This run uses the IHP SG13G2 PDK with a modified .lib file. The gates' delay, capacitance and power values were changed, so the results differ from those of the original IHP SG13G2. The other PDK files (.lef, .gds, wire RC) are unchanged.

## config.mk

```make
export PLATFORM = ihp-sg13g2
export DESIGN_NAME = ras_ckpt_flat
export DESIGN_NICKNAME = d
export VERILOG_FILES = /design/src/rtl/ras_ckpt_if.sv /design/src/rtl/ras_ckpt.sv /design/src/flat_wrapper.sv
export SDC_FILE = /design/constraint.sdc
export NUM_CORES = 1
export LEC_CHECK = 0
export BUFFER_PORTS_ARGS = -buffer_cell sg13g2_buf_1
export CORE_MARGIN = 18
export CORE_UTILIZATION = 65
export CTS_BUF_LIST = sg13g2_buf_16
export DETAILED_ROUTE_END_ITERATION = 16
export LIB_FILES = /design/modified/sg13g2_stdcell_typ_1p20V_25C.lib
export PLACE_DENSITY = 0.9
export REMOVE_ABC_BUFFERS = 1
export SLEW_MARGIN = 0
export SYNTH_ARGS = -nofsm -noshare
export SYNTH_HDL_FRONTEND = slang
export SYNTH_SLANG_ARGS = --single-unit
export TNS_END_PERCENT = 10
```

## constraint.sdc

```tcl
create_clock -name clk -period 2.22 [get_ports clk]
set_clock_uncertainty 0.05 [all_clocks]
set_input_delay 0.222 -clock clk [delete_from_list [all_inputs] [get_ports clk]]
set_output_delay 0.222 -clock clk [all_outputs]
set_load 0.1 [all_outputs]
```

## src/rtl/ras_ckpt_if.sv

```systemverilog
// -----------------------------------------------------------------------------
// ras_ckpt_if
//   Bundle between the fetch-stage predictor and the return-address stack.
//
//   Strobe semantics (there is no valid/ready pair): push, pop, ckpt_save and
//   ckpt_restore are single-cycle commands sampled on the rising clock edge.
//   The stack always accepts them and never back-pressures. A command that
//   cannot take effect (for example, a pop on an empty stack) is reported
//   through the overflow/underflow pulses.
//
//   master : predictor side. Drives commands and observes the stack status.
//   slave  : stack side (ras_ckpt).
//
//   Signals
//     push / push_addr            call: push return address
//     pop                         return: pop top entry
//     ckpt_save / ckpt_save_id    snapshot the stack top into a slot
//     ckpt_restore / _id          repair the stack from a slot
//     ret_addr                    predicted return address (entry at the top)
//     ret_valid / empty / full    occupancy status
//     overflow / underflow        registered one-cycle event pulses
//     dbg_count                   current occupancy, for observability
// -----------------------------------------------------------------------------
interface ras_ckpt_if #(
   parameter int PC_WIDTH = 32,
   parameter int ASIZE    = 3,
   parameter int CW       = 2
);
   logic                push;
   logic [PC_WIDTH-1:0] push_addr;
   logic                pop;
   logic                ckpt_save;
   logic [CW-1:0]       ckpt_save_id;
   logic                ckpt_restore;
   logic [CW-1:0]       ckpt_restore_id;
   logic [PC_WIDTH-1:0] ret_addr;
   logic                ret_valid;
   logic                empty;
   logic                full;
   logic                overflow;
   logic                underflow;
   logic [ASIZE:0]      dbg_count;

   modport master (
      output push, push_addr, pop,
      output ckpt_save, ckpt_save_id, ckpt_restore, ckpt_restore_id,
      input  ret_addr, ret_valid, empty, full, overflow, underflow, dbg_count
   );

   modport slave (
      input  push, push_addr, pop,
      input  ckpt_save, ckpt_save_id, ckpt_restore, ckpt_restore_id,
      output ret_addr, ret_valid, empty, full, overflow, underflow, dbg_count
   );
endinterface

```

## src/rtl/ras_ckpt.sv

```systemverilog
// -----------------------------------------------------------------------------
// ras_ckpt
//   Return-address stack for the fetch-stage predictor, with checkpoint and
//   repair support.
//   - A call pushes a return address. A return pops one. A call and a return
//     in the same cycle replace the top entry.
//   - When the stack is full, a push either overwrites the oldest entry
//     (OVERWRITE=1) or is dropped (OVERWRITE=0). Both cases raise overflow.
//   - NCKPT slots each hold {tosp, count, top entry}. On a branch mispredict,
//     a slot can restore the stack top.
//
//   Ports
//     clk    rising-edge clock
//     rst_b  asynchronous active-low reset
//     ras    ras_ckpt_if.slave (commands in, status out)
// -----------------------------------------------------------------------------
module ras_ckpt #(
   parameter int PC_WIDTH  = 32,
   parameter int ASIZE     = 3,
   parameter int NCKPT     = 4,
   parameter bit OVERWRITE = 1'b1
) (
   input  logic       clk,
   input  logic       rst_b,
   ras_ckpt_if.slave  ras
);
   localparam int DEPTH = 1 << ASIZE;
   localparam int CW    = $clog2(NCKPT);
   localparam logic [ASIZE:0] COUNT_FULL = (ASIZE+1)'(DEPTH);

   logic [PC_WIDTH-1:0] stack_q [DEPTH];
   logic [PC_WIDTH-1:0] stack_d [DEPTH];
   logic [ASIZE-1:0]    tosp_q, tosp_d;
   logic [ASIZE:0]      count_q, count_d;
   logic                overflow_q, overflow_d;
   logic                underflow_q, underflow_d;

   logic [ASIZE-1:0]    slot_tosp_q  [NCKPT];
   logic [ASIZE-1:0]    slot_tosp_d  [NCKPT];
   logic [ASIZE:0]      slot_count_q [NCKPT];
   logic [ASIZE:0]      slot_count_d [NCKPT];
   logic [PC_WIDTH-1:0] slot_top_q   [NCKPT];
   logic [PC_WIDTH-1:0] slot_top_d   [NCKPT];

   logic                is_empty;
   logic                is_full;
   logic [ASIZE-1:0]    tosp_inc;
   logic [ASIZE-1:0]    rid_tosp;

   assign is_empty = (count_q == '0);
   assign is_full  = (count_q == COUNT_FULL);
   // The pointer width equals log2(DEPTH), so +1 and -1 wrap modulo DEPTH.
   assign tosp_inc = tosp_q + ASIZE'(1);
   assign rid_tosp = slot_tosp_q[ras.ckpt_restore_id];

   always_comb begin
      stack_d      = stack_q;
      tosp_d       = tosp_q;
      count_d      = count_q;
      slot_tosp_d  = slot_tosp_q;
      slot_count_d = slot_count_q;
      slot_top_d   = slot_top_q;
      overflow_d   = 1'b0;
      underflow_d  = 1'b0;

      if (ras.ckpt_restore) begin
         // Repair takes priority. The push, pop and save of this cycle are discarded.
         // Only the top entry is rewritten. Deeper entries clobbered since
         // the save stay as they are.
         tosp_d            = rid_tosp;
         count_d           = slot_count_q[ras.ckpt_restore_id];
         stack_d[rid_tosp] = slot_top_q[ras.ckpt_restore_id];
      end else begin
         // The snapshot uses the pre-edge state, so this cycle's push or pop is not included.
         if (ras.ckpt_save) begin
            slot_tosp_d[ras.ckpt_save_id]  = tosp_q;
            slot_count_d[ras.ckpt_save_id] = count_q;
            slot_top_d[ras.ckpt_save_id]   = stack_q[tosp_q];
         end

         if (ras.push && ras.pop && !is_empty) begin
            // Call-through-return: replace the top entry in place.
            stack_d[tosp_q] = ras.push_addr;
         end else if (ras.push) begin
            // A plain push. A push+pop on an empty stack also takes this path.
            if (!is_full) begin
               stack_d[tosp_inc] = ras.push_addr;
               tosp_d            = tosp_inc;
               count_d           = count_q + (ASIZE+1)'(1);
            end else begin
               overflow_d = 1'b1;
               if (OVERWRITE) begin
                  // The write lands on the oldest slot. Count stays at DEPTH.
                  stack_d[tosp_inc] = ras.push_addr;
                  tosp_d            = tosp_inc;
               end
            end
         end else if (ras.pop) begin
            if (!is_empty) begin
               tosp_d  = tosp_q - ASIZE'(1);
               count_d = count_q - (ASIZE+1)'(1);
            end else begin
               underflow_d = 1'b1;
            end
         end
      end
   end

   always_ff @(posedge clk or negedge rst_b) begin
      if (!rst_b) begin
         for (int i = 0; i < DEPTH; i++) stack_q[i] <= '0;
         for (int k = 0; k < NCKPT; k++) begin
            slot_tosp_q[k]  <= '1;
            slot_count_q[k] <= '0;
            slot_top_q[k]   <= '0;
         end
         tosp_q      <= '1;
         count_q     <= '0;
         overflow_q  <= 1'b0;
         underflow_q <= 1'b0;
      end else begin
         stack_q      <= stack_d;
         slot_tosp_q  <= slot_tosp_d;
         slot_count_q <= slot_count_d;
         slot_top_q   <= slot_top_d;
         tosp_q       <= tosp_d;
         count_q      <= count_d;
         overflow_q   <= overflow_d;
         underflow_q  <= underflow_d;
      end
   end

   assign ras.ret_addr  = stack_q[tosp_q];
   assign ras.ret_valid = !is_empty;
   assign ras.empty     = is_empty;
   assign ras.full      = is_full;
   assign ras.overflow  = overflow_q;
   assign ras.underflow = underflow_q;
   assign ras.dbg_count = count_q;

   // Keeps the declared slot-id width tied to NCKPT.
   logic [CW-1:0] unused_cw;
   assign unused_cw = ras.ckpt_save_id ^ ras.ckpt_restore_id;
   logic unused_ok;
   assign unused_ok = ^unused_cw;
endmodule

```

## src/flat_wrapper.sv

```systemverilog
// flat-port wrapper written by rule: the top's interface ports become plain ports
module ras_ckpt_flat 
#(
   parameter int PC_WIDTH  = 32,
   parameter int ASIZE     = 3,
   parameter int NCKPT     = 4,
   parameter bit OVERWRITE = 1'b1
)
  (clk, rst_b, ras_push, ras_push_addr, ras_pop, ras_ckpt_save, ras_ckpt_save_id, ras_ckpt_restore, ras_ckpt_restore_id, ras_ret_addr, ras_ret_valid, ras_empty, ras_full, ras_overflow, ras_underflow, ras_dbg_count);
  ras_ckpt_if #(.PC_WIDTH(PC_WIDTH), .ASIZE(ASIZE), .CW((2))) ras_i ();
  input  logic clk;
  input  logic rst_b;
  input wire logic [$bits(ras_i.push)-1:0] ras_push;
  input wire logic [$bits(ras_i.push_addr)-1:0] ras_push_addr;
  input wire logic [$bits(ras_i.pop)-1:0] ras_pop;
  input wire logic [$bits(ras_i.ckpt_save)-1:0] ras_ckpt_save;
  input wire logic [$bits(ras_i.ckpt_save_id)-1:0] ras_ckpt_save_id;
  input wire logic [$bits(ras_i.ckpt_restore)-1:0] ras_ckpt_restore;
  input wire logic [$bits(ras_i.ckpt_restore_id)-1:0] ras_ckpt_restore_id;
  output wire logic [$bits(ras_i.ret_addr)-1:0] ras_ret_addr;
  output wire logic [$bits(ras_i.ret_valid)-1:0] ras_ret_valid;
  output wire logic [$bits(ras_i.empty)-1:0] ras_empty;
  output wire logic [$bits(ras_i.full)-1:0] ras_full;
  output wire logic [$bits(ras_i.overflow)-1:0] ras_overflow;
  output wire logic [$bits(ras_i.underflow)-1:0] ras_underflow;
  output wire logic [$bits(ras_i.dbg_count)-1:0] ras_dbg_count;
  assign ras_i.push = ras_push;
  assign ras_i.push_addr = ras_push_addr;
  assign ras_i.pop = ras_pop;
  assign ras_i.ckpt_save = ras_ckpt_save;
  assign ras_i.ckpt_save_id = ras_ckpt_save_id;
  assign ras_i.ckpt_restore = ras_ckpt_restore;
  assign ras_i.ckpt_restore_id = ras_ckpt_restore_id;
  assign ras_ret_addr = ras_i.ret_addr;
  assign ras_ret_valid = ras_i.ret_valid;
  assign ras_empty = ras_i.empty;
  assign ras_full = ras_i.full;
  assign ras_overflow = ras_i.overflow;
  assign ras_underflow = ras_i.underflow;
  assign ras_dbg_count = ras_i.dbg_count;
  ras_ckpt #(.PC_WIDTH(PC_WIDTH), .ASIZE(ASIZE), .NCKPT(NCKPT), .OVERWRITE(OVERWRITE)) u_core (.clk(clk), .rst_b(rst_b), .ras(ras_i));
endmodule
```

## ihp-sg13g2_excerpts/config.mk

```make
# Excerpt of ihp-sg13g2/config.mk
# The design's config.mk overrides what is set with ?=.
export DONT_USE_CELLS += \
sg13g2_lgcp_1 \
sg13g2_sighold \
sg13g2_slgcp_1 \
sg13g2_dfrbp_2
export CORE_MARGIN ?= 17.5
export PLACE_DENSITY ?= 0.65
export MIN_ROUTING_LAYER    ?= Metal2
export MAX_ROUTING_LAYER    ?= Metal5
```

## ihp-sg13g2_excerpts/tech.lef

```lef
# Excerpt of ihp-sg13g2/lef/sg13g2_tech.lef
LAYER Metal2
  TYPE ROUTING ;
  DIRECTION VERTICAL ;
  PITCH 0.48 ;
  WIDTH 0.20 ;
END Metal2
LAYER Metal3
  TYPE ROUTING ;
  DIRECTION HORIZONTAL ;
  PITCH 0.42 ;
  WIDTH 0.20 ;
END Metal3
LAYER Metal4
  TYPE ROUTING ;
  DIRECTION VERTICAL ;
  PITCH 0.48 ;
  WIDTH 0.20 ;
END Metal4
LAYER Metal5
  TYPE ROUTING ;
  DIRECTION HORIZONTAL ;
  PITCH 0.42 ;
  WIDTH 0.20 ;
END Metal5
# Excerpt of ihp-sg13g2/lef/sg13g2_stdcell.lef
SITE CoreSite
  CLASS CORE ;
  SIZE 0.48 BY 3.78 ;
END CoreSite
```

## ihp-sg13g2_excerpts/setRC.tcl

```tcl
# Excerpt of ihp-sg13g2/setRC.tcl
# Resistance in kohm and capacitance in pF, per um of wire. Final timing uses extracted values instead.
set_layer_rc -layer Metal2 -resistance 2.53519E-03 -capacitance 1.69121E-04
set_layer_rc -layer Metal3 -resistance 1.54329E-03 -capacitance 1.82832E-04
set_layer_rc -layer Metal4 -resistance 6.31424E-04 -capacitance 1.66454E-04
set_layer_rc -layer Metal5 -resistance 6.84051E-04 -capacitance 8.57431E-05
set_wire_rc -signal -resistance 2.07259E-03 -capacitance 1.73072E-04
set_wire_rc -clock -resistance 2.48603E-03 -capacitance 1.44812E-04
```

## ihp-sg13g2_excerpts/modified/cells.lib

```liberty
/* Modified .lib (not the original IHP SG13G2 values) */
/* An excerpt, not the whole library; the values are the modified ones that the flow read. Cells:
   for some kinds of gate, the type with the most total area after synthesis of run 1. Some cells of
   the worst setup path after synthesis of run 1 are included. Some of that path's arcs have their
   delay table, with only the index points near the path's slews and loads. Where several tables fit
   an arc's edges, the slowest sets its delay; tables that set no delay on this path are left out.
   Further tables are examples, with their first few index points only. Other cells, attributes and
   tables are omitted. */
/* /design/modified/sg13g2_stdcell_typ_1p20V_25C.lib (modified) */
library (sg13g2_stdcell_typ_1p20V_25C) {
  delay_model : table_lookup;
  capacitive_load_unit (1,pf);
  leakage_power_unit : "1pW";
  time_unit : "1ns";
  voltage_unit : "1V";
  nom_voltage : 1.2;
  power_lut_template (POWER_7x7ds1) {
    variable_1 : input_transition_time;
    variable_2 : total_output_net_capacitance;
  }
  lu_table_template (TIMING_DELAY_7x7ds1) {
    variable_1 : input_net_transition;
    variable_2 : total_output_net_capacitance;
  }
  power_lut_template (passive_POWER_7x1ds1) {
    variable_1 : input_transition_time;
  }
  cell (sg13g2_a21oi_1) {
    area : 9.072;
    cell_leakage_power : 50.3699;
    pin (Y) {
      direction : "output";
      function : "!((A1*A2)+B1)";
      timing () {
        related_pin : "A1";
        timing_sense : negative_unate;
        timing_type : combinational;
        cell_rise (TIMING_DELAY_7x7ds1) {
          index_1 ("0.0186, 0.0966, 0.174");
          index_2 ("0.001, 0.0234");
          values ( \
            "0.0455029, 0.173342", \
            "0.0704684, 0.204827", \
            "0.0841345, 0.231298" \
          );
        }
      }
    }
    pin (A1) {
      direction : "input";
      capacitance : 0.00295364;
      rise_capacitance : 0.0029262;
      fall_capacitance : 0.00298108;
    }
    pin (A2) {
      direction : "input";
      capacitance : 0.0029885;
      rise_capacitance : 0.0030339;
      fall_capacitance : 0.0029431;
    }
    pin (B1) {
      direction : "input";
      capacitance : 0.00282072;
      rise_capacitance : 0.00288982;
      fall_capacitance : 0.00275163;
    }
  }
  cell (sg13g2_and2_1) {
    area : 9.072;
    cell_leakage_power : 53.6679;
    pin (X) {
      direction : "output";
      function : "(A*B)";
      timing () {
        related_pin : "A";
        timing_sense : positive_unate;
        timing_type : combinational;
        cell_rise (TIMING_DELAY_7x7ds1) {
          index_1 ("0.0186, 0.0966");
          index_2 ("0.001, 0.0234, 0.039");
          values ( \
            "0.0709383, 0.144538, 0.1913", \
            "0.105381, 0.180022, 0.226703" \
          );
        }
      }
    }
    pin (A) {
      direction : "input";
      capacitance : 0.00233916;
      rise_capacitance : 0.00234082;
      fall_capacitance : 0.00233748;
    }
    pin (B) {
      direction : "input";
      capacitance : 0.00233323;
      rise_capacitance : 0.00238234;
      fall_capacitance : 0.00228412;
    }
  }
  cell (sg13g2_buf_2) {
    area : 9.072;
    pin (X) {
      direction : "output";
      function : "A";
      timing () {
        related_pin : "A";
        timing_sense : positive_unate;
        timing_type : combinational;
        cell_rise (TIMING_DELAY_7x7ds1) {
          index_1 ("0.0186, 0.0966, 0.174");
          index_2 ("0.001, 0.0468");
          values ( \
            "0.0555076, 0.12494", \
            "0.0925733, 0.163076", \
            "0.116556, 0.188525" \
          );
        }
      }
    }
    pin (A) {
      direction : "input";
      capacitance : 0.00303834;
      rise_capacitance : 0.00308908;
      fall_capacitance : 0.0029876;
    }
  }
  cell (sg13g2_buf_8) {
    area : 23.5872;
    cell_leakage_power : 408.687;
    pin (X) {
      direction : "output";
      function : "A";
    }
    pin (A) {
      direction : "input";
      capacitance : 0.0099363;
      rise_capacitance : 0.0101023;
      fall_capacitance : 0.00977036;
    }
  }
  cell (sg13g2_dfrbpq_1) {
    area : 48.9888;
    cell_leakage_power : 255.258;
    pin (Q) {
      direction : "output";
      function : "IQ";
      timing () {
        related_pin : "CLK";
        timing_sense : non_unate;
        timing_type : rising_edge;
        cell_fall (TIMING_DELAY_7x7ds1) {
          index_1 ("0.0186, 0.0966, 0.174");
          index_2 ("0.108, 0.18");
          values ( \
            "0.364737, 0.511017", \
            "0.399412, 0.546117", \
            "0.422592, 0.568835" \
          );
        }
      }
    }
    pin (CLK) {
      direction : "input";
      capacitance : 0.00229883;
      rise_capacitance : 0.00246456;
      fall_capacitance : 0.00210549;
      internal_power () {
        rise_power (passive_POWER_7x1ds1) {
          index_1 ("0.0186, 0.0966, 0.174");
          values ( \
            "0.00806416, 0.00778216, 0.00780144" \
          );
        }
      }
    }
    pin (D) {
      direction : "input";
      capacitance : 0.00117828;
      rise_capacitance : 0.00116991;
      fall_capacitance : 0.00118667;
    }
    pin (RESET_B) {
      direction : "input";
      capacitance : 0.00422193;
      rise_capacitance : 0.00423017;
      fall_capacitance : 0.00421506;
    }
    ff (IQ,IQN) {
      clear : "RESET_B'";
      clocked_on : "CLK";
      next_state : "D";
    }
  }
  cell (sg13g2_inv_1) {
    area : 5.4432;
    cell_leakage_power : 26.4613;
    pin (Y) {
      direction : "output";
      function : "!(A)";
      timing () {
        related_pin : "A";
        timing_sense : negative_unate;
        timing_type : combinational;
        cell_rise (TIMING_DELAY_7x7ds1) {
          index_1 ("0.0186, 0.0966");
          index_2 ("0.001, 0.0234");
          values ( \
            "0.0195365, 0.0806521", \
            "0.0378417, 0.12101" \
          );
        }
      }
    }
    pin (A) {
      direction : "input";
      capacitance : 0.00332624;
      rise_capacitance : 0.00338627;
      fall_capacitance : 0.00326622;
    }
  }
  cell (sg13g2_mux2_1) {
    area : 18.144;
    cell_leakage_power : 157.657;
    pin (X) {
      direction : "output";
      function : "(!S*A0)+(S*A1)";
      internal_power () {
        related_pin : "S";
        rise_power (POWER_7x7ds1) {
          index_1 ("0.0186, 0.0966");
          index_2 ("0.001, 0.0234, 0.039");
          values ( \
            "0.00608144, 0.00633644, 0.00635486", \
            "0.00602024, 0.00626231, 0.00630144" \
          );
        }
      }
    }
    pin (A0) {
      direction : "input";
      capacitance : 0.00333666;
      rise_capacitance : 0.00338761;
      fall_capacitance : 0.0032857;
    }
    pin (A1) {
      direction : "input";
      capacitance : 0.00346153;
      rise_capacitance : 0.00351228;
      fall_capacitance : 0.00341078;
    }
    pin (S) {
      direction : "input";
      capacitance : 0.00606037;
      rise_capacitance : 0.00611591;
      fall_capacitance : 0.00600484;
    }
  }
  cell (sg13g2_mux2_2) {
    area : 19.9584;
    pin (X) {
      direction : "output";
      function : "(!S*A0)+(S*A1)";
      timing () {
        related_pin : "S";
        timing_sense : negative_unate;
        timing_type : combinational;
        when : "(A0 * !A1)";
        cell_fall (TIMING_DELAY_7x7ds1) {
          index_1 ("0.0186, 0.0966, 0.174");
          index_2 ("0.001, 0.0468");
          values ( \
            "0.145564, 0.217084", \
            "0.175918, 0.247668", \
            "0.195308, 0.266881" \
          );
        }
      }
    }
    pin (A0) {
      direction : "input";
      capacitance : 0.0033265;
      rise_capacitance : 0.00337386;
      fall_capacitance : 0.00327912;
    }
    pin (A1) {
      direction : "input";
      capacitance : 0.00345032;
      rise_capacitance : 0.00349786;
      fall_capacitance : 0.00340279;
    }
    pin (S) {
      direction : "input";
      capacitance : 0.00605062;
      rise_capacitance : 0.00610632;
      fall_capacitance : 0.0059949;
    }
  }
  cell (sg13g2_nand2_1) {
    area : 7.2576;
    cell_leakage_power : 48.7474;
    pin (Y) {
      direction : "output";
      function : "!(A*B)";
    }
    pin (A) {
      direction : "input";
      capacitance : 0.00271277;
      rise_capacitance : 0.00275198;
      fall_capacitance : 0.00267357;
    }
    pin (B) {
      direction : "input";
      capacitance : 0.00279943;
      rise_capacitance : 0.00291027;
      fall_capacitance : 0.00268859;
    }
  }
  cell (sg13g2_nand2_2) {
    area : 10.8864;
    pin (Y) {
      direction : "output";
      function : "!(A*B)";
      timing () {
        related_pin : "B";
        timing_sense : negative_unate;
        timing_type : combinational;
        cell_rise (TIMING_DELAY_7x7ds1) {
          index_1 ("0.0186, 0.0966, 0.174");
          index_2 ("0.001, 0.0468, 0.078");
          values ( \
            "0.029043, 0.106583, 0.157865", \
            "0.0575518, 0.157535, 0.210382", \
            "0.0722153, 0.198294, 0.25678" \
          );
        }
      }
    }
    pin (A) {
      direction : "input";
      capacitance : 0.00525612;
      rise_capacitance : 0.00534317;
      fall_capacitance : 0.00516909;
    }
    pin (B) {
      direction : "input";
      capacitance : 0.00537034;
      rise_capacitance : 0.00559517;
      fall_capacitance : 0.00514551;
    }
  }
  cell (sg13g2_nor2_1) {
    area : 7.2576;
    cell_leakage_power : 36.4863;
    pin (Y) {
      direction : "output";
      function : "!(A+B)";
      timing () {
        related_pin : "A";
        timing_sense : negative_unate;
        timing_type : combinational;
        cell_rise (TIMING_DELAY_7x7ds1) {
          index_1 ("0.0186, 0.0966");
          index_2 ("0.001, 0.0234, 0.039");
          values ( \
            "0.0503375, 0.2075, 0.315235", \
            "0.0787327, 0.244848, 0.352945" \
          );
        }
      }
    }
    pin (A) {
      direction : "input";
      capacitance : 0.00383126;
      rise_capacitance : 0.00379535;
      fall_capacitance : 0.00386717;
    }
    pin (B) {
      direction : "input";
      capacitance : 0.00367802;
      rise_capacitance : 0.00377089;
      fall_capacitance : 0.00358513;
    }
  }
  cell (sg13g2_o21ai_1) {
    area : 9.072;
    cell_leakage_power : 59.5208;
    pin (Y) {
      direction : "output";
      function : "!((A1+A2)*B1)";
      timing () {
        related_pin : "A1";
        timing_sense : negative_unate;
        timing_type : combinational;
        cell_rise (TIMING_DELAY_7x7ds1) {
          index_1 ("0.0186, 0.0966");
          index_2 ("0.001, 0.0234");
          values ( \
            "0.0775361, 0.259407", \
            "0.110604, 0.296997" \
          );
        }
      }
      internal_power () {
        related_pin : "B1";
        rise_power (POWER_7x7ds1) {
          index_1 ("0.0186, 0.0966");
          index_2 ("0.001, 0.0234");
          values ( \
            "0.00105295, 0.00137225", \
            "0.00095759, 0.0012255" \
          );
        }
      }
    }
    pin (A1) {
      direction : "input";
      capacitance : 0.00357384;
      rise_capacitance : 0.00367203;
      fall_capacitance : 0.00347566;
    }
    pin (A2) {
      direction : "input";
      capacitance : 0.00354104;
      rise_capacitance : 0.00373919;
      fall_capacitance : 0.00334288;
    }
    pin (B1) {
      direction : "input";
      capacitance : 0.00340221;
      rise_capacitance : 0.0034976;
      fall_capacitance : 0.00330682;
    }
  }
  cell (sg13g2_or2_1) {
    area : 9.072;
    cell_leakage_power : 87.3202;
    pin (X) {
      direction : "output";
      function : "(A+B)";
    }
    pin (A) {
      direction : "input";
      capacitance : 0.00274031;
      rise_capacitance : 0.00272982;
      fall_capacitance : 0.00275079;
    }
    pin (B) {
      direction : "input";
      capacitance : 0.0025498;
      rise_capacitance : 0.00260735;
      fall_capacitance : 0.00249225;
    }
  }
  cell (sg13g2_or4_2) {
    area : 16.3296;
    pin (X) {
      direction : "output";
      function : "(A+B+C+D)";
      timing () {
        related_pin : "B";
        timing_sense : positive_unate;
        timing_type : combinational;
        cell_fall (TIMING_DELAY_7x7ds1) {
          index_1 ("0.0186, 0.0966");
          index_2 ("0.001, 0.0468, 0.078");
          values ( \
            "0.201784, 0.295614, 0.335868", \
            "0.225399, 0.319169, 0.359249" \
          );
        }
      }
    }
    pin (A) {
      direction : "input";
      capacitance : 0.00285039;
      rise_capacitance : 0.00286225;
      fall_capacitance : 0.00283853;
    }
    pin (B) {
      direction : "input";
      capacitance : 0.00276959;
      rise_capacitance : 0.00280524;
      fall_capacitance : 0.00273395;
    }
    pin (C) {
      direction : "input";
      capacitance : 0.00273449;
      rise_capacitance : 0.00278856;
      fall_capacitance : 0.00268041;
    }
    pin (D) {
      direction : "input";
      capacitance : 0.00263965;
      rise_capacitance : 0.00275634;
      fall_capacitance : 0.00252296;
    }
  }
  cell (sg13g2_xnor2_1) {
    area : 14.5152;
    cell_leakage_power : 138.285;
    pin (Y) {
      direction : "output";
      function : "!(A^B)";
      timing () {
        related_pin : "A";
        timing_sense : non_unate;
        timing_type : combinational;
        cell_rise (TIMING_DELAY_7x7ds1) {
          index_1 ("0.0186, 0.0966, 0.174");
          index_2 ("0.001, 0.0234");
          values ( \
            "0.0592917, 0.203192", \
            "0.0893122, 0.238255", \
            "0.107961, 0.26854" \
          );
        }
      }
    }
    pin (A) {
      direction : "input";
      capacitance : 0.00697102;
      rise_capacitance : 0.00701218;
      fall_capacitance : 0.00692986;
    }
    pin (B) {
      direction : "input";
      capacitance : 0.0063095;
      rise_capacitance : 0.00633592;
      fall_capacitance : 0.00628309;
    }
  }
}
```

(results with the modified .lib)
[Yosys cells after proc, flatten, opt, wreduce, memory -nomap -nowiden]
Index checks and enable logic that the tools add are counted.
Storage, ports and cells
  bits in registers: 421
  input port bits: 42
  output and inout port bits: 41
  word-level logic and storage cells: 113
Operators by class
  $add $sub $neg: 4
  magnitude comparators: 9
  eq/ne operators: 4
  muxes and demuxes: 53
  bitwise operators: 6
  reduce and logical (&&, ||, !) cells: 13
Operator list (number)
  $bwmux 256: 3
  $mux 256: 3
  $demux 32 s3: 3
  $mux 32: 8
  $bwmux 128: 1
  $bmux 32 s3: 1
  $bmux 32 s2: 1
  $demux 32 s2: 1
  $mux 4: 9
  $mux 3: 8
  $bwmux 16: 1
  $bwmux 12: 1
  $ge 4x4->1 const B: 3
  $lt 4x1->1 const B: 3
  $not 3->4: 3
  $mux 1: 9
  $bmux 4 s2: 1
  $demux 4 s2: 1
  $bmux 3 s2: 1
  $demux 3 s2: 1
  $ge 3x3->1 const B: 2
  $logic_and 1x1->1: 6
  $ne 3x3->1 const B: 2
  $not 2->3: 2
  other kinds (14): 15

[Logic depth before layout (Yosys ltp)]
Gate-level depths: netlist of run 1.
  word-level depth: 11
  gate-level depth with buffers: 10
  depth with buffers taken out: 6

[Least setup slack after synthesis of run 1]
No wires, ideal clock.
  path type: reg-to-reg
  from: register u_core.count_q[2] (netlist: u_core.ras.dbg_count[2])
  to: register u_core.stack_q[65] in the netlist's numbering
  setup time: 0.111 ns
  arrival time: 1.670 ns
  required time: 2.059 ns
  setup slack: 0.389 ns
  stages on the path, launching flop included: 10
  path buffers: 4
  clock period less this slack: 1.831 ns
  cells stage by stage: dfrbpq_1 > buf_8 > or4_2 > buf_8 > nand2_2 > mux2_2 > o21ai_1 > buf_2 > buf_8 > mux2_1
Between the ends
  word-level cells in the longest chain between the ends: 5
  elaborated cells between the ends (all ways): 6
  classes of those cells: mux: 2; reduce/logical: 4
RTL lines
  start: declaration: line ras_ckpt.sv:34  | logic [ASIZE:0] count_q, count_d;
  start signal: assignment: line ras_ckpt.sv:127  | count_q <= count_d;
  $logic_not 4->1 (*): line ras_ckpt.sv:50  | assign is_empty = (count_q == '0);
  $logic_not 1->1 (*)
  via ras_ret_valid: line flat_wrapper.sv:21  | output wire logic [$bits(ras_i.ret_valid)-1:0] ras_ret_valid;
  $logic_and 1x1->1 (*): line ras_ckpt.sv:81  | if (ras.push && ras.pop && !is_empty) begin
  $mux 256: line ras_ckpt.sv:81
  $mux 256: line ras_ckpt.sv:66  | if (ras.ckpt_restore) begin
  end signal: assignment: line ras_ckpt.sv:122  | stack_q <= stack_d;
  end: declaration: line ras_ckpt.sv:31  | logic [PC_WIDTH-1:0] stack_q [DEPTH];
The timed path passes the listed nets; every way through them passes the cells marked *.
A chain may end at the register's enable or synchronous reset.

[Worst setup path in the final report of run 1]
  from: register u_core.count_q[1] (netlist: u_core.ras.dbg_count[1])
  to: register u_core.stack_q[91] in the netlist's numbering
Between the ends
  word-level cells in the longest chain between the ends: 5
  elaborated cells between the ends (all ways): 6
  classes of those cells: mux: 2; reduce/logical: 4
RTL lines (line)
  $logic_not 4->1 (*): ras_ckpt.sv:50
  $logic_not 1->1 (*): ras_ckpt.sv:81
  $logic_and 1x1->1 (*): ras_ckpt.sv:81
  $mux 256: ras_ckpt.sv:81
  $mux 256: ras_ckpt.sv:66
Every way passes the cells marked *; elsewhere a longest branch is shown, timed or not.

[Use of the excerpt's cells after synthesis of run 1]
Instances and area
  dfrbpq_1: number 421, area 20624.3 um^2
  mux2_1: number 253, area 4590.4 um^2
  o21ai_1: number 210, area 1905.1 um^2
  nand2_1: number 221, area 1603.9 um^2
  a21oi_1: number 169, area 1533.2 um^2
  buf_8: number 36, area 849.1 um^2
  nor2_1: number 103, area 747.5 um^2
  and2_1: number 68, area 616.9 um^2
  buf_2: number 43, area 390.1 um^2
  nand2_2: number 21, area 228.6 um^2
  inv_1: number 40, area 217.7 um^2
  xnor2_1: number 4, area 58.1 um^2
  or2_1: number 5, area 45.4 um^2
  mux2_2: number 1, area 20.0 um^2
  or4_2: number 1, area 16.3 um^2
  types not in the excerpt (21): number 435, area 7767.4 um^2
  all cells: number 2031, area 41214.1 um^2

[Slew, load and delay along the worst setup path after synthesis of run 1]
No wires, ideal clock.
Start of the path
  path type: reg-to-reg
  clock arrival at the launching flip-flop: 0.0000 ns
Arcs
  dfrbpq_1: timing arc CLK to Q, edge in and out rise to fall, input slew 0.0000 ns, fanout 2, load capacitance 0.1098 pF, arc delay 0.3601 ns, output arrival 0.3601 ns
  buf_8: timing arc A to X, edge in and out fall to fall, input slew 0.3096 ns, fanout 7, load capacitance 0.0228 pF, arc delay 0.1630 ns, output arrival 0.5231 ns
  or4_2: timing arc B to X, edge in and out fall to fall, input slew 0.0366 ns, fanout 1, load capacitance 0.0098 pF, arc delay 0.2252 ns, output arrival 0.7483 ns
  buf_8: timing arc A to X, edge in and out fall to fall, input slew 0.0583 ns, fanout 8, load capacitance 0.1456 pF, arc delay 0.1320 ns, output arrival 0.8802 ns
  nand2_2: timing arc B to Y, edge in and out fall to rise, input slew 0.0689 ns, fanout 4, load capacitance 0.0224 pF, arc delay 0.0904 ns, output arrival 0.9706 ns
  mux2_2: timing arc S to X, edge in and out rise to fall, input slew 0.0781 ns, fanout 4, load capacitance 0.0136 pF, arc delay 0.1885 ns, output arrival 1.1591 ns
  o21ai_1: timing arc A1 to Y, edge in and out fall to rise, input slew 0.0484 ns, fanout 1, load capacitance 0.0031 pF, arc delay 0.1073 ns, output arrival 1.2664 ns
  buf_2: timing arc A to X, edge in and out rise to rise, input slew 0.0846 ns, fanout 5, load capacitance 0.0425 pF, arc delay 0.1507 ns, output arrival 1.4171 ns
  buf_8: timing arc A to X, edge in and out rise to rise, input slew 0.0954 ns, fanout 10, load capacitance 0.0612 pF, arc delay 0.1158 ns, output arrival 1.5329 ns
  mux2_1: timing arc S to X, edge in and out rise to fall, input slew 0.0458 ns, fanout 1, load capacitance 0.0012 pF, arc delay 0.1372 ns, output arrival 1.6702 ns
At the end point
  arrival time: 1.6702 ns
  required time: 2.0590 ns
  setup slack: 0.3888 ns

(results with the modified .lib)
==> results.md, run 1 <==
* Outcome: finished, final reports clean
* Num CTS Buffers at 62
* Reg power frac at 40.6%
* Least-Margin Pin Slew at 1.01 ns
* Unique masters post-synth at 36
* Clock transition at the registers of the reported paths at 0.02 ns
* DP HPWL at 65.1 mm
* Worst EP required at 2.34 ns
* CP delay by family, top: compound AO/OA/AOI/OAI gates
* Worst path depth at 6
* Clock Root Buffer: buf_16
* Worst-Skew Late Latency at 0.30 ns
* Crit path buf inv count at 1
* H-Tree Level Count at 3
* Std cell rows at 66
* Yosys warns at 1
* Seq/Total Area, Yosys at 50.0%
* Slew Limit Fails at 0
* Post-route ant nets at 0
* P_int at 0.0189 W
* Max Freq at 455 MHz
* RR Endpoint: u_core.stack_q[91]
* CP Capture Type: register
* Drt wl/cell at 42.1 µm
* Initial antenna violation count at 0
* Post-CTS Hold Buffers at 0
* Clock tree buffer depth at 3
* Wirelength, routed at 96.2 mm
* Grt ovf at 0
* Maximum VDD drop at 17500 µV
* Pwr/cell area at 647 mW/mm²
* Crit-path max cell delay at 0.79 ns
* Largest net degree at the start of global routing at 9
* Diodes inserted at 0
* Critical Path Start Type: register
* Most used DFF post-synth: dfrbpq_1
* Mapped Avg Cell Area at 20.3 µm²
* Yosys top cell area share at 50.0%
* Num Clock Sinks at 421
* Cell count after synthesis at 2031
* R2r worst-path depth at 6
* Core area at 0.0627 mm²
* Tapcell Cnt at 0
* Crit path capture: u_core.stack_q[91]
* Flops & latches, synth at 421
* Die X at 288 µm
* Max-cap violations at 0
* Area Overhead vs Synth at 9.28%
* Net Sw Frac at 35.3%
* Gate power share at 36.4%
* Setup repair bufs after CTS at 0
* Final Hold Fails at 0
* Ports at 83
* Synth area leader: dfrbpq_1
* DR vias at 18477
* CP startpoint: u_core.ras.dbg_count[1]
* CTS tree: done
* Relative slew slack at 59.9%
* Final Wtd Congestion at 0.496
* Final Cycle Share at 98.9%
* Layout Nets at 2327
* Port-buffer cells at 82
* Clock power frac at 23.0%
* Synth area leaders: dfrbpq_1, mux2_1, mux4_1, o21ai_1, nand2_1
* Max FO, Critical Path at 7
* First-pass GRT wire length at 143 mm
* DIE AREA at 0.0828 mm²
* Worst min-delay path category: in2reg
* Worst reg2reg path startpoint: u_core.ras.dbg_count[1]
* Worst path cell trace: or4_2 > nand2_2 > mux2_2 > o21ai_1 > buf_4 > mux2_1
* CP arrival at 2.32 ns
* DRC Markers at 0
* Gr usage total at 14.9%
* Final number of setup-violating endpoints at 0
* Total Power at 0.0292 W
* Layout cell share with drive strength beyond 1 at 9.84%
* WS Path Type: reg2reg
* Number of DRC markers in iteration 0 at 1921
* Pins over their fanout limit at 0
* RSZ-0062 raised after global routing: true
* Vias in the first global route at 17960
* Initial Util at 65.7%
* P_sw at 0.0103 W
* Drt via density at 8.08
* Flop2flop setup slack at 0.02 ns
* Slowest-stage cell, CP: o21ai_1
* Fin crit period at 2.20 ns
* 1st-pass router iterations at 5
* Chip height at 288 µm
* LEAKAGE at 647 nW
* Hold slack at 0.180 ns
* Mapped cell area at 0.0412 mm²
==> registers in the layout (all words and copies together) (netlist names) <==
name,count
u_core.slot_count_q,16
u_core.slot_tosp_q,12
u_core.ras.underflow,1
u_core.ras.dbg_count,4
u_core.stack_q,256
u_core.slot_top_q,128
u_core.ras.overflow,1
u_core.tosp_q,3
==> final cells by class <==
| class | instances | area [µm²] |
|---|---|---|
| flip-flops and latches | 421 | 20600 |
| fillers | 2295 | 17700 |
| clock buffers | 65 | 2950 |
| repair buffers | 428 | 3880 |
| inverters | 41 | 236 |
| multi-input cells | 1331 | 17300 |
| clock inverters | 1 | 7.26 |
==> power by group through the flow <==
stage	Clock [W]	Sequential, W	Combinational [W]
2_1_floorplan	0	0.0117	0.00667
3_3_place_gp	0	0.0116	0.00967
3_5_place_dp	0	0.0118	0.0100
4_1_cts	0.00664	0.0118	0.0103
5_1_grt	0.00691	0.0120	0.0111
6_report	0.00671	0.0119	0.0106
==> cells in the mapped netlist (3+ instances only) <==
| master | n |
|---|---|
| a21o_1 | 97 |
| a21oi_1 | 169 |
| a221oi_1 | 3 |
| and2_1 | 68 |
| buf_1 | 108 |
| buf_16 | 10 |
| buf_2 | 43 |
| buf_4 | 41 |
| buf_8 | 36 |
| dfrbpq_1 | 421 |
| inv_1 | 40 |
| mux2_1 | 253 |
| mux4_1 | 103 |
| nand2_1 | 221 |
| nand2_2 | 21 |
| nand2b_1 | 6 |
| nand3_1 | 4 |
| nand4_1 | 4 |
| nor2_1 | 103 |
| nor2b_1 | 40 |
| nor3_1 | 3 |
| nor4_1 | 4 |
| o21ai_1 | 210 |
| or2_1 | 5 |
| xnor2_1 | 4 |
==> logic make-up (layout without fill, tap and decap cells) <==
kind of cell	after synthesis	after routing	share of synthesized area, %
xor+xnor	6	6	0.211
flops	421	421	50.0
mux	357	357	20.7
compound gates	480	480	11.5
simple gates	488	488	9.55
buf+inv	279	535	8.03
==> cells in the final DEF, fill, tap and decap left out, drive strengths merged, types with 6 or more instances in the layout <==
master and n:
and2 68, o21ai 210, nor2 104, mux2 254, dfrbpq 421, buf 493
nand2b 6, nor2b 41, a21oi 169, mux4 103, inv 42, a21o 97
nand2 242
==> worst reg2reg max path, delay by kind of cell (launching register included) <==
family / cells / stage delay [ns]
simple gates: 2 / 0.30
compound gates: 1 / 0.79
buf+inv: 1 / 0.37
mux: 2 / 0.38
flops: 1 / 0.20
==> what timing repair did <==
item / CTS / global route
gates resized for setup: 5 / 16
pin swaps: 0 / 2
setup endpoints to repair: 5 / 46
==> per-layer routing <==
| metal | wire length, µm | up-vias | GRT usage (%) |
|---|---|---|---|
| Metal3 | 39400 | 1453 | 21.8 |
| Metal1 | - | 8012 | - |
| Metal5 | 737 | - | 0.193 |
| Metal4 | 10900 | 76 | 2.40 |
| Metal2 | 45300 | 8936 | 36.9 |
==> how the worst min path moves through the flow <==
stage,startpoint,end,slack (ns),depth (start not counted)
after floorplan,u_core.slot_tosp_q[5],u_core.slot_tosp_q[5],0.21,2
final,ras_push_addr[28],u_core.stack_q[124],0.18,3
after CTS,ras_pop,u_core.ras.overflow,0.14,2
after global placement,u_core.slot_top_q[63],u_core.slot_top_q[63],0.22,2
after detailed placement,u_core.slot_top_q[35],u_core.slot_top_q[35],0.23,2
after global routing,ras_pop,u_core.ras.overflow,0.15,2
==> metrics by stage <==
step,area (µm²),setup slack (ns),util [%],TNS [ns],std cells
6_report,45000,0.0241,71.8,0,2287
3_5_place_dp,42000,-0.0798,66.9,-1.67,2221
4_1_cts,45000,0.00538,71.7,0,2287
2_1_floorplan,38100,-4.53,-,-1044.23,1793
5_1_grt,45000,-0.0558,71.8,-0.417,2287
3_3_place_gp,42000,-0.0748,66.9,-1.73,2221
Note: power is estimated with default switching activity, not from simulation.
==> inputs of run 2 (changes only) <==
--- a/config.mk
+++ b/config.mk
@@ -7,11 +7,11 @@
 export LEC_CHECK = 0
 export BUFFER_PORTS_ARGS = -buffer_cell sg13g2_buf_1
 export CORE_MARGIN = 18
-export CORE_UTILIZATION = 65
+export CORE_UTILIZATION = 62
 export CTS_BUF_LIST = sg13g2_buf_16
 export DETAILED_ROUTE_END_ITERATION = 16
 export LIB_FILES = /design/modified/sg13g2_stdcell_typ_1p20V_25C.lib
-export PLACE_DENSITY = 0.9
+export PLACE_DENSITY = 0.87
 export REMOVE_ABC_BUFFERS = 1
 export SLEW_MARGIN = 0
 export SYNTH_ARGS = -nofsm -noshare
==> constraint.sdc (replaced) <==
create_clock -name clk -period 2.4 [get_ports clk]
set_clock_uncertainty 0.05 [all_clocks]
set_input_delay 0.24 -clock clk [delete_from_list [all_inputs] [get_ports clk]]
set_output_delay 0.24 -clock clk [all_outputs]
set_load 0.1 [all_outputs]
(results with the modified .lib)
==> results.md, run 2 (synthesis results as in run 1) <==
* Final Cycle Share at 92.8%
* DR vias at 17242
* Maximum VDD drop at 15100 µV
* Clock transition at the registers of the reported paths at 0.03 ns
* Worst min-delay path category: in2reg
* Std cell rows at 67
* Max FO, Critical Path at 8
* Core area at 0.0652 mm²
* Drt via density at 7.65
* Biggest register: u_core.stack_q
* Max reg flops at 256
* Worst-Skew Late Latency at 0.29 ns
* CP Capture Type: primary output
* Most common cell after layout, fill and taps aside: dfrbpq_1
* Least-Margin Pin Slew at 0.961 ns
* Pwr/cell area at 589 mW/mm²
* DR top layer: Metal5
* Slew Limit Fails at 0
* Final number of setup-violating endpoints at 0
* CP delay by family, top: buffers and inverters
* CTS tree: done
* Critical Path Start Type: register
* Worst Hold End: u_core.stack_q[123]
* First-pass GRT wire length at 131 mm
* Flop2flop setup slack at 0.21 ns
* Diodes inserted at 0
* Outcome: finished, final reports clean
* Hold slack at 0.191 ns
* Hold depth at 3
* Drt wl/cell at 38.6 µm
* Area Overhead vs Synth at 8.12%
* DIE AREA at 0.0863 mm²
* Metal3 routed WL at 36.5 mm
* Clock tree buffer depth at 3
* Layout Nets at 2295
* RR Endpoint: u_core.stack_q[99]
* Number of DRC markers in iteration 0 at 1418
* Die X at 294 µm
* Largest net degree at the start of global routing at 9
* Vias in the first global route at 17080
* LEAKAGE at 697 nW
* Pins over their fanout limit at 0
* DP HPWL at 62.2 mm
* Port-buffer cells at 82
* Gr usage total at 13.0%
* Worst path cell trace: inv_1 > buf_1 > buf_1 > a21oi_1 > inv_1 > buf_4
* Hold path start: ras_push_addr[27]
* Most frequent cells in the layout: dfrbpq_1, buf_1, mux2_1
* Crit-path max cell delay at 0.32 ns
* Final Wtd Congestion at 0.472
* R2r worst-path depth at 7
* Slowest-stage cell, CP: buf_1
* Worst path depth at 6
* Relative slew slack at 61.7%
* WS Path Type: reg2out
* Setup ws final at 0.174 ns
* Crit path buf inv count at 5
* Final core utilization at 68.4%
* 1st-pass router iterations at 4
* Final Hold Fails at 0
* DRC Markers at 0
* Num CTS Buffers at 62
* Num Clock Sinks at 421
* Max Freq at 449 MHz
* RSZ-0062 raised after global routing: false
* Wl on Metal2 at 43.6 mm
* Worst reg2reg path startpoint: u_core.ras.dbg_count[2]
* Post-route ant nets at 0
* Initial Util at 63.3%
* Wirelength, routed at 87.1 mm
* CP arrival at 1.94 ns
* Grt ovf at 0
* Max-cap violations at 0
* Post-place setup slack at 0.0661 ns
* Biggest regs: u_core.stack_q: 256 flops, u_core.slot_top_q: 128 flops, u_core.slot_count_q: 16 flops
* Initial antenna violation count at 0
* Worst EP required at 2.11 ns
* Wire length on Metal4 at 6.80 mm
* Fin crit period at 2.23 ns
* Layout cell share with drive strength beyond 1 at 8.65%
* Tapcell Cnt at 0
* Chip height at 294 µm
* Ports at 83
* H-Tree Level Count at 3
* Clock Root Buffer: buf_16
## run 2: cell count changes in the layout (fill, tap and decap cells not counted), sizes merged
| cell | delta |
|---|---|
| buf | -32 |
## run 2: worst min-delay path: stages
cell	delay (ns)
buf_1	0.11
a21oi_1	0.09
o21ai_1	0.06
## run 2: final cells by class
type,instances,area (µm²)
Clock buffer,65,2950
Clock inverter,1,7.26
Fill cell,2629,20600
Inverter,41,236
Multi-Input combinational cell,1331,17300
Sequential cell,421,20600
Timing Repair Buffer,396,3410
## run 2: power by group
| group | internal (W) | switching, W |
|---|---|---|
| Combinational | 0.00340 | 0.00584 |
| Clock | 0.00409 | 0.00206 |
| Sequential | 0.00971 | 0.00116 |
## run 2: what timing repair did
item,4_1_cts,5_1_grt
hold buffers,0,0
setup buffers,0,1
gates resized for setup,0,11
setup endpoints to repair,0,39
## run 2: per-stage QoR
step | instance area (µm²) | instances | TNS (ns) | total power [W]
after global placement | 41500 | 2188 | 0 | 0.0194
after detailed placement | 41500 | 2188 | 0 | 0.0198
after CTS | 44500 | 2254 | 0 | 0.0260
final | 44600 | 2255 | 0 | 0.0263
after global routing | 44600 | 2255 | 0 | 0.0272
after floorplan | 38100 | 1793 | -966.41 | 0.0170
## run 2: worst max-delay path by stage
stage | startpoint | to | slack, ns
CTS | u_core.ras.dbg_count[2] | u_core.stack_q[31] | 0.003
finish | u_core.tosp_q[2] | ras_ret_addr[21] | 0.17
global placement | u_core.ras.dbg_count[2] | u_core.stack_q[29] | 0.13
detailed placement | u_core.ras.dbg_count[2] | u_core.stack_q[31] | 0.07
floorplan | u_core.tosp_q[0] | u_core.stack_q[0] | -4.35
global route | u_core.tosp_q[0] | ras_ret_addr[5] | 0.002
## run 2: routing by layer
metal   vias up  GRT usage [%]
Metal1     7959              -
Metal5        -              0
Metal2     8320           32.9
Metal3      945           19.5
Metal4       18           1.13
==> inputs of run 3 (changes only) <==
--- a/config.mk
+++ b/config.mk
@@ -11,6 +11,7 @@
 export CTS_BUF_LIST = sg13g2_buf_16
 export DETAILED_ROUTE_END_ITERATION = 16
 export LIB_FILES = /design/modified/sg13g2_stdcell_typ_1p20V_25C.lib
+export MAX_ROUTING_LAYER = Metal4
 export PLACE_DENSITY = 0.87
 export REMOVE_ABC_BUFFERS = 1
 export SLEW_MARGIN = 0
==> constraint.sdc (replaced) <==
create_clock -name clk -period 2.33 [get_ports clk]
set_clock_uncertainty 0.05 [all_clocks]
set_input_delay 0.233 -clock clk [delete_from_list [all_inputs] [get_ports clk]]
set_output_delay 0.233 -clock clk [all_outputs]
set_load 0.1 [all_outputs]
(results with the modified .lib)
==> results.md, run 3 (synthesis results as in run 1) <==
* Outcome: finished, final reports clean
* Most common cell after layout, fill and taps aside: dfrbpq_1
* Final Hold Fails at 0
* Chip height at 294 µm
* FILL cells at 2588
* Die X at 294 µm
* Largest net degree at the start of global routing at 9
* Wirelength, routed at 87.4 mm
* Pwr/cell area at 609 mW/mm²
* Max-cap violations at 0
* Gr usage total at 18.0%
* Setup ws final at 0.0959 ns
* Max FO, Critical Path at 8
* Worst-Skew Late Latency at 0.30 ns
* DP Area at 0.0418 mm²
* First-pass GRT wire length at 133 mm
* Maximum VDD drop at 9540 µV
* Fin crit period at 2.23 ns
* Worst min-delay path category: in2reg
* Drt via density at 7.70
* Std cell rows at 67
* Tapcell Cnt at 0
* Relative slew slack at 50.6%
* CP arrival at 2.37 ns
* Ports at 83
* Final number of setup-violating endpoints at 0
* Most frequent cells in the layout: dfrbpq_1, buf_1, mux2_1
* CTS tree: done
* Clock transition at the registers of the reported paths at 0.02 ns
* Max reg flops at 256
* RSZ-0062 raised after global routing: false
* Least-Margin Pin Slew at 1.24 ns
* Pins over their fanout limit at 0
* LEAKAGE at 696 nW
* Initial Util at 63.3%
* Final core utilization at 68.9%
* Clock Root Buffer: buf_16
* Initial antenna violation count at 0
* Critical Path Start Type: register
* R2r worst-path depth at 6
* Diodes inserted at 0
* Number of DRC markers in iteration 0 at 1534
* Hold depth at 3
* Post-place setup slack at -0.00913 ns
* CP Capture Type: register
* Layout cell share with drive strength beyond 1 at 9.16%
* Clock tree buffer depth at 3
* Slew Limit Fails at 0
* Final Cycle Share at 95.9%
* DRC Markers at 0
* Num CTS Buffers at 62
* Drt wl/cell at 38.5 µm
* Post-route ant nets at 0
* Final Wtd Congestion at 0.602
* DR vias at 17480
* Final instance area at 0.0449 mm²
* Grt ovf at 0
* 1st-pass router iterations at 5
* H-Tree Level Count at 3
* Core area at 0.0652 mm²
* DIE AREA at 0.0863 mm²
* Setup TNS at 0 ns
* Max Freq at 448 MHz
* Port-buffer cells at 82
* Layout Nets at 2310
* Num Clock Sinks at 421
* DP HPWL at 62.8 mm
* Area Overhead vs Synth at 8.91%
* Biggest regs: u_core.stack_q: 256 flops, u_core.slot_top_q: 128 flops, u_core.slot_count_q: 16 flops
* Worst EP required at 2.47 ns
* Hold slack at 0.188 ns
* Vias in the first global route at 17226
* Biggest register: u_core.stack_q
* WS Path Type: reg2reg
run 3: cell count changes in the layout (fill, tap and decap cells not counted), sizes merged:
cell	previous run	this run
buf	461	476
run 3: worst paths after layout:
kind,startpoint,end,slack [ns]
setup / recovery,u_core.ras.dbg_count[0],u_core.stack_q[134],0.1
hold / removal,ras_ckpt_save_id[1],u_core.slot_top_q[52],0.19
setup reg to reg,u_core.ras.dbg_count[0],u_core.stack_q[134],0.1
hold reg to reg,u_core.slot_top_q[33],u_core.slot_top_q[33],0.23
max in group asynchronous,rst_b,u_core.slot_top_q[40],0.98
min in group asynchronous,rst_b,u_core.stack_q[26],0.50
run 3: per-layer routing:
metal   up-vias  global-route usage, %  routed length [µm]
Metal1     7998                      -                   -
Metal2     8482                   33.7               44100
Metal3     1000                   19.2               36500
Metal4        0                  0.850                6800
Metal5        -                      -                   0
run 3: power by group:
group          switching (W)  internal, W  total (W)
Clock                0.00215      0.00421    0.00636
Combinational        0.00606      0.00372    0.00978
Sequential           0.00120       0.0100     0.0112
Total                0.00940       0.0179     0.0273
run 3: stage by stage:
step                      instances  total power [W]
after detailed placement       2204           0.0206
after global placement         2204           0.0202
final                          2270           0.0273
after CTS                      2270           0.0271
after global routing           2270           0.0283
after floorplan                1793           0.0175
run 3: final cells by class:
cell class,instances,area [µm²],area share (%)
Clock buffer,65,2950,6.57
Clock inverter,1,7.26,0.0162
Inverter,41,236,0.525
Multi-Input combinational cell,1331,17300,38.6
Sequential cell,421,20600,45.9
Timing Repair Buffer,411,3730,8.31
run 3: repair_timing:
item,4_1_cts,5_1_grt
hold buffers,0,0
endpoints found under the setup margin,12,42
setup buffers,0,0
pin swaps,0,2
gates resized for setup,6,14
hold endpoints to repair,0,0
run 3: critical path: stages (launching register included):
cell and delay (ns):
dfrbpq_1 0.16, or4_2 0.23, nand2_2 0.07, mux2_2 0.19
o21ai_1 0.95, buf_8 0.30, mux2_1 0.17
